### config.mk
export PLATFORM = asap7
export DESIGN_NAME = ma_burst_scheduler
export DESIGN_NICKNAME = d
export VERILOG_FILES = /design/src/rtl/ma_sched_pkg.sv /design/src/rtl/ma_burst_scheduler_rr_arbiter.sv /design/src/rtl/ma_burst_scheduler.sv
export SDC_FILE = /design/constraint.sdc
export NUM_CORES = 1
export LEC_CHECK = 0
export ABC_AREA = 0
export BUFFER_PORTS_ARGS = -buffer_cell BUFx2_ASAP7_75t_R
export CAP_MARGIN = 20
export CORE_MARGIN = 1.5
export CORE_UTILIZATION = 50
export CORNER = TC
export DETAILED_ROUTE_END_ITERATION = 10
export PLACE_DENSITY_LB_ADDON = 0.25
export SLEW_MARGIN = 20
export SYNTH_ARGS = -nofsm -noshare
export SYNTH_HDL_FRONTEND = slang
export SYNTH_SLANG_ARGS = --single-unit
### constraint.sdc
# times in ps, capacitances in fF
create_clock -name i_clk -period 491 [get_ports i_clk]
set_clock_uncertainty 5 [all_clocks]
set_input_delay 24.55 -clock i_clk [delete_from_list [all_inputs] [get_ports i_clk]]
set_output_delay 24.55 -clock i_clk [all_outputs]
set_load 5 [all_outputs]
### src/rtl/ma_sched_pkg.sv
// Shared types and defaults for the moving-average burst scheduler.
// Holds the FSM state enum, filter defaults and the requester-id width helper.
package ma_sched_pkg;

    typedef enum logic [1:0] {
        S_IDLE   = 2'd0,
        S_CLEAR  = 2'd1,
        S_STREAM = 2'd2,
        S_DRAIN  = 2'd3
    } state_t;

    localparam int SAMPLE_W_DEF    = 6;
    localparam int WINDOW_SIZE_DEF = 4;
    localparam int NUM_REQ_DEF     = 4;

    // A one-bit id is still needed for two requesters, so never return zero.
    function automatic int idWidth(input int n);
        return (n <= 2) ? 1 : $clog2(n);
    endfunction

    localparam int ID_W_DEF = idWidth(NUM_REQ_DEF);

endpackage

### src/rtl/ma_burst_scheduler_rr_arbiter.sv
// Combinational round-robin pick: first requester at or after i_ptr wins.
// Produces a one-hot grant, the winner index and a valid flag.
module rr_arbiter #(
    parameter int NUM_REQ = 4,
    parameter int ID_W    = 2
) (
    input  logic [NUM_REQ-1:0] i_req,
    input  logic [ID_W-1:0]    i_ptr,
    output logic [NUM_REQ-1:0] o_grant,
    output logic [ID_W-1:0]    o_idx,
    output logic               o_valid
);

    logic [ID_W-1:0] w_cand;

    always_comb begin
        o_grant = '0;
        o_idx   = '0;
        o_valid = 1'b0;
        w_cand  = '0;
        for (int k = 0; k < NUM_REQ; k++) begin
            w_cand = ID_W'((int'(i_ptr) + k) % NUM_REQ);
            if (!o_valid && i_req[w_cand]) begin
                o_valid         = 1'b1;
                o_grant[w_cand] = 1'b1;
                o_idx           = w_cand;
            end
        end
    end

endmodule

### src/rtl/ma_burst_scheduler.sv
// Round-robin burst scheduler feeding a shared moving-average filter.
// Optional burst preemption is compiled in with MA_SCHED_TIMEOUT_EN.
module ma_burst_scheduler
    import ma_sched_pkg::*;
#(
    parameter int NUM_REQ     = 4,
    parameter int SAMPLE_W    = SAMPLE_W_DEF,
    parameter int WINDOW_SIZE = WINDOW_SIZE_DEF,
    parameter int MAX_BURST   = 16
) (
    input  logic                          i_clk,
    input  logic                          i_reset,
    input  logic [NUM_REQ-1:0]            i_req,
    input  logic [NUM_REQ-1:0]            i_in_valid,
    input  logic [NUM_REQ-1:0]            i_in_last,
    input  logic [NUM_REQ*SAMPLE_W-1:0]   i_in_data,
    output logic [NUM_REQ-1:0]            o_in_ready,
    output logic [NUM_REQ-1:0]            o_grant,
    output logic                          o_filt_clr,
    output logic                          o_filt_load,
    output logic [SAMPLE_W-1:0]           o_filt_data,
    output logic                          o_res_valid,
    output logic [idWidth(NUM_REQ)-1:0]   o_res_id,
    output logic                          o_busy
);

    localparam int ID_W   = idWidth(NUM_REQ);
    localparam int FILL_W = $clog2(WINDOW_SIZE + 1);

    if (NUM_REQ < 2 || NUM_REQ > 8 || WINDOW_SIZE < 1 || MAX_BURST < 1) begin : gParamCheck
        $error("ma_burst_scheduler: unsupported parameter value");
    end

    state_t              r_state;
    logic                r_drainLast;
    logic [NUM_REQ-1:0]  r_grant;
    logic [ID_W-1:0]     r_ownerId;
    logic [ID_W-1:0]     r_rrPtr;
    logic [FILL_W-1:0]   r_fillCnt;
    logic                r_filtClr;
    logic                r_filtLoad;
    logic [SAMPLE_W-1:0] r_filtData;
    logic                r_resValid;
    logic [ID_W-1:0]     r_resId;
    logic                r_busy;

    logic [NUM_REQ-1:0]  w_arbGrant;
    logic [ID_W-1:0]     w_arbIdx;
    logic                w_arbValid;
    logic                w_hs;
    logic                w_ownerReq;
    logic                w_ownerLast;
    logic [SAMPLE_W-1:0] w_ownerData;
    logic                w_timeout;
    logic                w_exit;

    rr_arbiter #(
        .NUM_REQ (NUM_REQ),
        .ID_W    (ID_W)
    ) uArb (
        .i_req   (i_req),
        .i_ptr   (r_rrPtr),
        .o_grant (w_arbGrant),
        .o_idx   (w_arbIdx),
        .o_valid (w_arbValid)
    );

    assign o_in_ready  = (r_state == S_STREAM) ? r_grant : '0;
    assign w_hs        = |(i_in_valid & o_in_ready);
    assign w_ownerReq  = i_req[r_ownerId];
    assign w_ownerLast = i_in_last[r_ownerId];
    assign w_ownerData = i_in_data[r_ownerId*SAMPLE_W +: SAMPLE_W];

`ifdef MA_SCHED_TIMEOUT_EN
    localparam int BURST_W = $clog2(MAX_BURST + 1);
    logic [BURST_W-1:0] r_burstCnt;

    // The handshake that brings the count up to the limit is the last one accepted.
    assign w_timeout = w_hs && (r_burstCnt == BURST_W'(MAX_BURST - 1));

    always_ff @(posedge i_clk) begin
        if (i_reset) begin
            r_burstCnt <= '0;
        end else if (r_state == S_CLEAR) begin
            r_burstCnt <= '0;
        end else if (r_state == S_STREAM && w_hs) begin
            r_burstCnt <= r_burstCnt + BURST_W'(1);
        end
    end
`else
    assign w_timeout = 1'b0;
`endif

    assign w_exit = (w_hs && w_ownerLast) || !w_ownerReq || w_timeout;

    always_ff @(posedge i_clk) begin
        if (i_reset) begin
            r_state     <= S_IDLE;
            r_drainLast <= 1'b0;
            r_grant     <= '0;
            r_ownerId   <= '0;
            r_rrPtr     <= '0;
            r_fillCnt   <= '0;
            r_filtClr   <= 1'b0;
            r_filtLoad  <= 1'b0;
            r_filtData  <= '0;
            r_resValid  <= 1'b0;
            r_resId     <= '0;
            r_busy      <= 1'b0;
        end else begin
            r_filtClr  <= 1'b0;
            r_filtLoad <= 1'b0;
            // The filter sum settles on the load cycle, so the flag trails the load by one.
            r_resValid <= r_filtLoad && (r_fillCnt == FILL_W'(WINDOW_SIZE));
            case (r_state)
                S_IDLE: begin
                    if (w_arbValid) begin
                        r_grant   <= w_arbGrant;
                        r_ownerId <= w_arbIdx;
                        r_resId   <= w_arbIdx;
                        r_filtClr <= 1'b1;
                        r_busy    <= 1'b1;
                        r_state   <= S_CLEAR;
                    end
                end
                S_CLEAR: begin
                    r_fillCnt <= '0;
                    r_state   <= S_STREAM;
                end
                S_STREAM: begin
                    if (w_hs) begin
                        r_filtData <= w_ownerData;
                        r_filtLoad <= 1'b1;
                        if (r_fillCnt != FILL_W'(WINDOW_SIZE)) begin
                            r_fillCnt <= r_fillCnt + FILL_W'(1);
                        end
                    end
                    if (w_exit) begin
                        r_drainLast <= 1'b0;
                        r_state     <= S_DRAIN;
                    end
                end
                S_DRAIN: begin
                    if (r_drainLast) begin
                        r_rrPtr <= ID_W'((int'(r_ownerId) + 1) % NUM_REQ);
                        r_grant <= '0;
                        r_busy  <= 1'b0;
                        r_state <= S_IDLE;
                    end else begin
                        r_drainLast <= 1'b1;
                    end
                end
                default: begin
                    r_state <= S_IDLE;
                end
            endcase
        end
    end

    assign o_grant     = r_grant;
    assign o_filt_clr  = r_filtClr;
    assign o_filt_load = r_filtLoad;
    assign o_filt_data = r_filtData;
    assign o_res_valid = r_resValid;
    assign o_res_id    = r_resId;
    assign o_busy      = r_busy;

endmodule

==> impl_metrics.prom <==
# TYPE chip_impl_metric gauge
chip_impl_metric{name="initialDrtViolationCount",unit=""} 51
chip_impl_metric{name="insertion_delay",unit="ps"} 48
chip_impl_metric{name="ff2ff_setup_slack",unit="ps"} 192
chip_impl_metric{name="cts_max_path_buffers",unit=""} 2
chip_impl_metric{name="power_density",unit="nW/um2"} 4810
chip_impl_metric{name="n_antenna_cell",unit=""} 0
chip_impl_metric{name="routed_wire_length_per_instance",unit="um"} 1.61
chip_impl_metric{name="clock_sinks",unit=""} 24
chip_impl_metric{name="cts_setup_buffers",unit=""} 0
chip_impl_metric{name="routed_wl",unit="um"} 499
chip_impl_metric{name="worst_ep_arrival_time",unit="ps"} 343
chip_impl_metric{name="drt.antenna.violating_nets",unit=""} 0
chip_impl_metric{name="vias_after_detailed_routing",unit=""} 1908
chip_impl_metric{name="initial_utilization",unit="%"} 51.3
chip_impl_metric{name="post_synthesis_sequential_area_ratio",unit="%"} 29.5
chip_impl_metric{name="simple_gate_fraction_of_synth_area",unit="%"} 26.8
chip_impl_metric{name="ys_types",unit=""} 31
chip_impl_metric{name="worst_slew_margin_rel",unit="%"} 55.1
chip_impl_metric{name="clkTransAtPathRegs",unit="ps"} 37
chip_impl_metric{name="cts_inserted_buffers",unit=""} 3
chip_impl_metric{name="min_path_cells",unit=""} 2
chip_impl_metric{name="vias_per_cell",unit=""} 6.15
chip_impl_metric{name="final-max-slew-violation-count",unit=""} 0
chip_impl_metric{name="place_hpwl",unit="um"} 406
chip_impl_metric{name="max_cap_violations",unit=""} 0
chip_impl_metric{name="swShare",unit="%"} 32.9
chip_impl_metric{name="hold_violations",unit=""} 0
chip_impl_info{name="main_combinational_cell_family_by_area_after_synthesis",value="compound AO/OA/AOI/OAI gates"} 1
chip_impl_metric{name="synth_compound_gate_area_share",unit="%"} 30.8
chip_impl_info{name="setup.worst_path.end_class",value="register"} 1
chip_impl_metric{name="switchingPower",unit="W"} 0.0000451
chip_impl_metric{name="placementRows",unit=""} 25
chip_impl_metric{name="setup_viol",unit=""} 0
chip_impl_metric{name="dr.pass1.iters",unit=""} 4
chip_impl_info{name="ys_dominant_reg_cell",value="DFFHQNx1_ASAP7_75t_R"} 1
chip_impl_info{name="layout.cells.most_common",value="BUFx2_ASAP7_75t_R"} 1
chip_impl_metric{name="dieWidth",unit="um"} 9.89
chip_impl_metric{name="worst-endpoint-required",unit="ps"} 535
chip_impl_info{name="setup.worst_path.class",value="reg2reg"} 1
chip_impl_metric{name="grt_pass1_wl",unit="um"} 799
chip_impl_metric{name="r2r_cells",unit=""} 5
chip_impl_metric{name="tightest_slew",unit="ps"} 144
chip_impl_info{name="worst_r2r_startpoint",value="r_state[1]"} 1
chip_impl_metric{name="post_synth_inst_count",unit=""} 211
chip_impl_metric{name="area_share_of_fa_ha_maj_cells_after_synthesis",unit="%"} 0
chip_impl_metric{name="setup_total_negative_slack",unit="ps"} 0
chip_impl_metric{name="syn_avg_cell_area",unit="um2"} 0.113
chip_impl_metric{name="postSynthRegisterBits",unit=""} 24
chip_impl_metric{name="track_usage",unit="%"} 6.08
chip_impl_metric{name="synth_largest_type_area_fraction",unit="%"} 29.5
chip_impl_metric{name="power_share_of_the_combinational_group",unit="%"} 33.9
chip_impl_metric{name="seqPwrFrac",unit="%"} 49.6
chip_impl_metric{name="design.portCount",unit=""} 58
chip_impl_metric{name="place_area",unit="um2"} 28.3
chip_impl_metric{name="power.clock.fraction",unit="%"} 16.5
chip_impl_metric{name="finalWeightedCongestion",unit=""} 0.525
chip_impl_info{name="critPathLaunchType",value="register"} 1
chip_impl_metric{name="cts_htree_levels",unit=""} 1
chip_impl_metric{name="io_buffer_count",unit=""} 57
chip_impl_info{name="run_status",value="completed"} 1
chip_impl_metric{name="min_period",unit="ps"} 299
chip_impl_metric{name="p_int",unit="W"} 0.0000922
chip_impl_metric{name="layout_utilization",unit="%"} 61.7
chip_impl_metric{name="fmax",unit="MHz"} 3340
chip_impl_metric{name="mappedNetlistArea",unit="um2"} 23.8
chip_impl_metric{name="fp.dieArea",unit="um2"} 97.9
chip_impl_metric{name="final_layout_size_suffix_gt1_share",unit="%"} 43.5
chip_impl_metric{name="remaining_drc_errors",unit=""} 0
chip_impl_metric{name="post-route-cell-area",unit="um2"} 28.5
chip_impl_metric{name="yosysWarnings",unit=""} 1
chip_impl_metric{name="area_growth_syn_to_layout",unit="%"} 20.2
chip_impl_metric{name="globalRoute.totalOverflow",unit=""} 0
chip_impl_metric{name="grt_start_max_net_pins",unit=""} 20
chip_impl_info{name="grt_setup_unrepaired",value="false"} 1
chip_impl_info{name="synth_area_leaders",value="DFFHQNx1_ASAP7_75t_R (29%), OA211x2_ASAP7_75t_R (9.8%), NAND2x1_ASAP7_75t_R (7.7%)"} 1
chip_impl_info{name="synthDominantAreaCellType",value="DFFHQNx1_ASAP7_75t_R"} 1
chip_impl_metric{name="floorplan.die.height",unit="um"} 9.89
chip_impl_metric{name="synthXorXnorAreaFrac",unit="%"} 0.675
chip_impl_info{name="tritoncts",value="built"} 1
chip_impl_info{name="ctsRootBufferMaster",value="BUFx2_ASAP7_75t_R"} 1
chip_impl_metric{name="synth_fp_nets",unit=""} 249
chip_impl_info{name="r2r_end",value="r_fillCnt[1]"} 1
chip_impl_metric{name="p_leak",unit="nW"} 25.0
chip_impl_metric{name="timing.final.crit_share",unit="%"} 60.9
chip_impl_metric{name="floorplan.core_area",unit="um2"} 46.3
chip_impl_info{name="holdCritPathClass",value="in2reg"} 1
chip_impl_info{name="hp-start",value="i_req[2]"} 1
chip_impl_info{name="mostFrequentLayoutCells",value="BUFx2_ASAP7_75t_R (61), INVx1_ASAP7_75t_R (38), DFFHQNx1_ASAP7_75t_R (24)"} 1
chip_impl_metric{name="grt_pass1_vias",unit=""} 1871
chip_impl_metric{name="holdWs",unit="ps"} 2.32
chip_impl_metric{name="maximum_net_fanout_on_the_critical_path",unit=""} 16
chip_impl_metric{name="synth_async_sr_flop_share",unit="%"} 0
chip_impl_metric{name="final_nets",unit=""} 300
chip_impl_info{name="capture_endpoint_of_the_worst_hold_path",value="o_grant[2]"} 1
chip_impl_metric{name="irDropWorstVdd",unit="mV"} 1.32
==> per-stage QoR <==
| step | setup WS, ps | total power [W] | std cells |
|---|---|---|---|
| after floorplan | 256 | 0.000108 | 211 |
| after global placement | 200 | 0.000117 | 306 |
| after detailed placement | 195 | 0.000117 | 306 |
| after CTS | 189 | 0.000138 | 310 |
| after global routing | 179 | 0.000141 | 310 |
| final | 192 | 0.000137 | 310 |
==> sequential cells by signal, summed over array words and instances, names as in the netlist <==
signal	count
o_busy	1
o_filt_clr	1
o_filt_data	6
o_filt_load	1
o_grant	4
o_res_id	2
o_res_valid	1
r_drainLast	1
r_fillCnt	3
r_rrPtr	2
r_state	2
==> power by group through the flow <==
| stage | Combinational (W) | Clock (W) | Sequential (W) |
|---|---|---|---|
| final | 0.0000465 | 0.0000227 | 0.0000681 |
| after detailed placement | 0.0000466 | 0 | 0.0000707 |
| after CTS | 0.0000468 | 0.0000229 | 0.0000681 |
| after global placement | 0.0000463 | 0 | 0.0000706 |
| after global routing | 0.0000488 | 0.0000242 | 0.0000684 |
| after floorplan | 0.0000408 | 0 | 0.0000671 |
==> cells in the mapped netlist, drive strengths merged (4+ instances only) <==
| cell | instances |
|---|---|
| AO22 | 5 |
| OR3 | 12 |
| AND3 | 11 |
| NAND2 | 21 |
| OA211 | 20 |
| AO32 | 4 |
| OR4 | 4 |
| INV | 39 |
| AOI21 | 8 |
| DFFHQN | 24 |
| AO21 | 13 |
| OAI21 | 4 |
| BUF | 13 |
| NOR2 | 4 |
| OA21 | 9 |
| AND2 | 13 |
==> worst max path at each step <==
stage          startpoint        endpoint  slack (ps)  depth (start not counted)
3_3_place_gp   r_state[1]    r_fillCnt[1]         200                          5
4_1_cts        r_state[1]    r_fillCnt[1]         189                          5
5_1_grt        r_state[1]  o_filt_data[0]         179                          5
3_5_place_dp   r_state[1]    r_fillCnt[1]         195                          5
2_1_floorplan  r_state[1]  o_filt_data[2]         256                          6
6_report       r_state[1]    r_fillCnt[1]         192                          5
==> routing by layer <==
layer  vias to the layer above  global-route usage (%)  wire length [um]  share of wire (%)
M7                           -                       0                 0                  0
M6                           0                       0                 0                  0
M5                           0                    2.94                40                8.0
M4                          45                    1.60                33                6.6
M3                         107                    12.9               249                 50
M2                         940                    12.0               175                 35
M1                         816                       -                 -                  -
==> cell type report <==
cell class	count	area (um2)
Timing Repair Buffer	59	4.32
Fill cell	300	17.7
Tap cell	50	1.46
Inverter	39	1.72
Clock buffer	3	0.219
Sequential cell	24	7.00
Multi-Input combinational cell	135	13.8
==> worst max-delay path: stages, from the launching register on <==
cell and delay [ps]:
DFFHQNx1_ASAP7_75t_R 73, INVx1_ASAP7_75t_R 52, AND2x2_ASAP7_75t_R 40, OAI21x1_ASAP7_75t_R 49
OA211x2_ASAP7_75t_R 54, OA31x2_ASAP7_75t_R 25
==> cell families (layout without fill, tap and decap cells) <==
kind of cell              Yosys count  in the layout
and+or+nand+nor                    69             69
AOI/OAI and AO/OA                  65             65
xor gates and xnor gates            1              1
buffers and inverters              52            101
DFF                                24             24
==> repair_timing <==
action,in CTS,in global routing
endpoints found under the hold margin,7,0
resized for setup,0,0
hold buffers,1,0
Note: power is estimated with default switching activity, not from simulation.
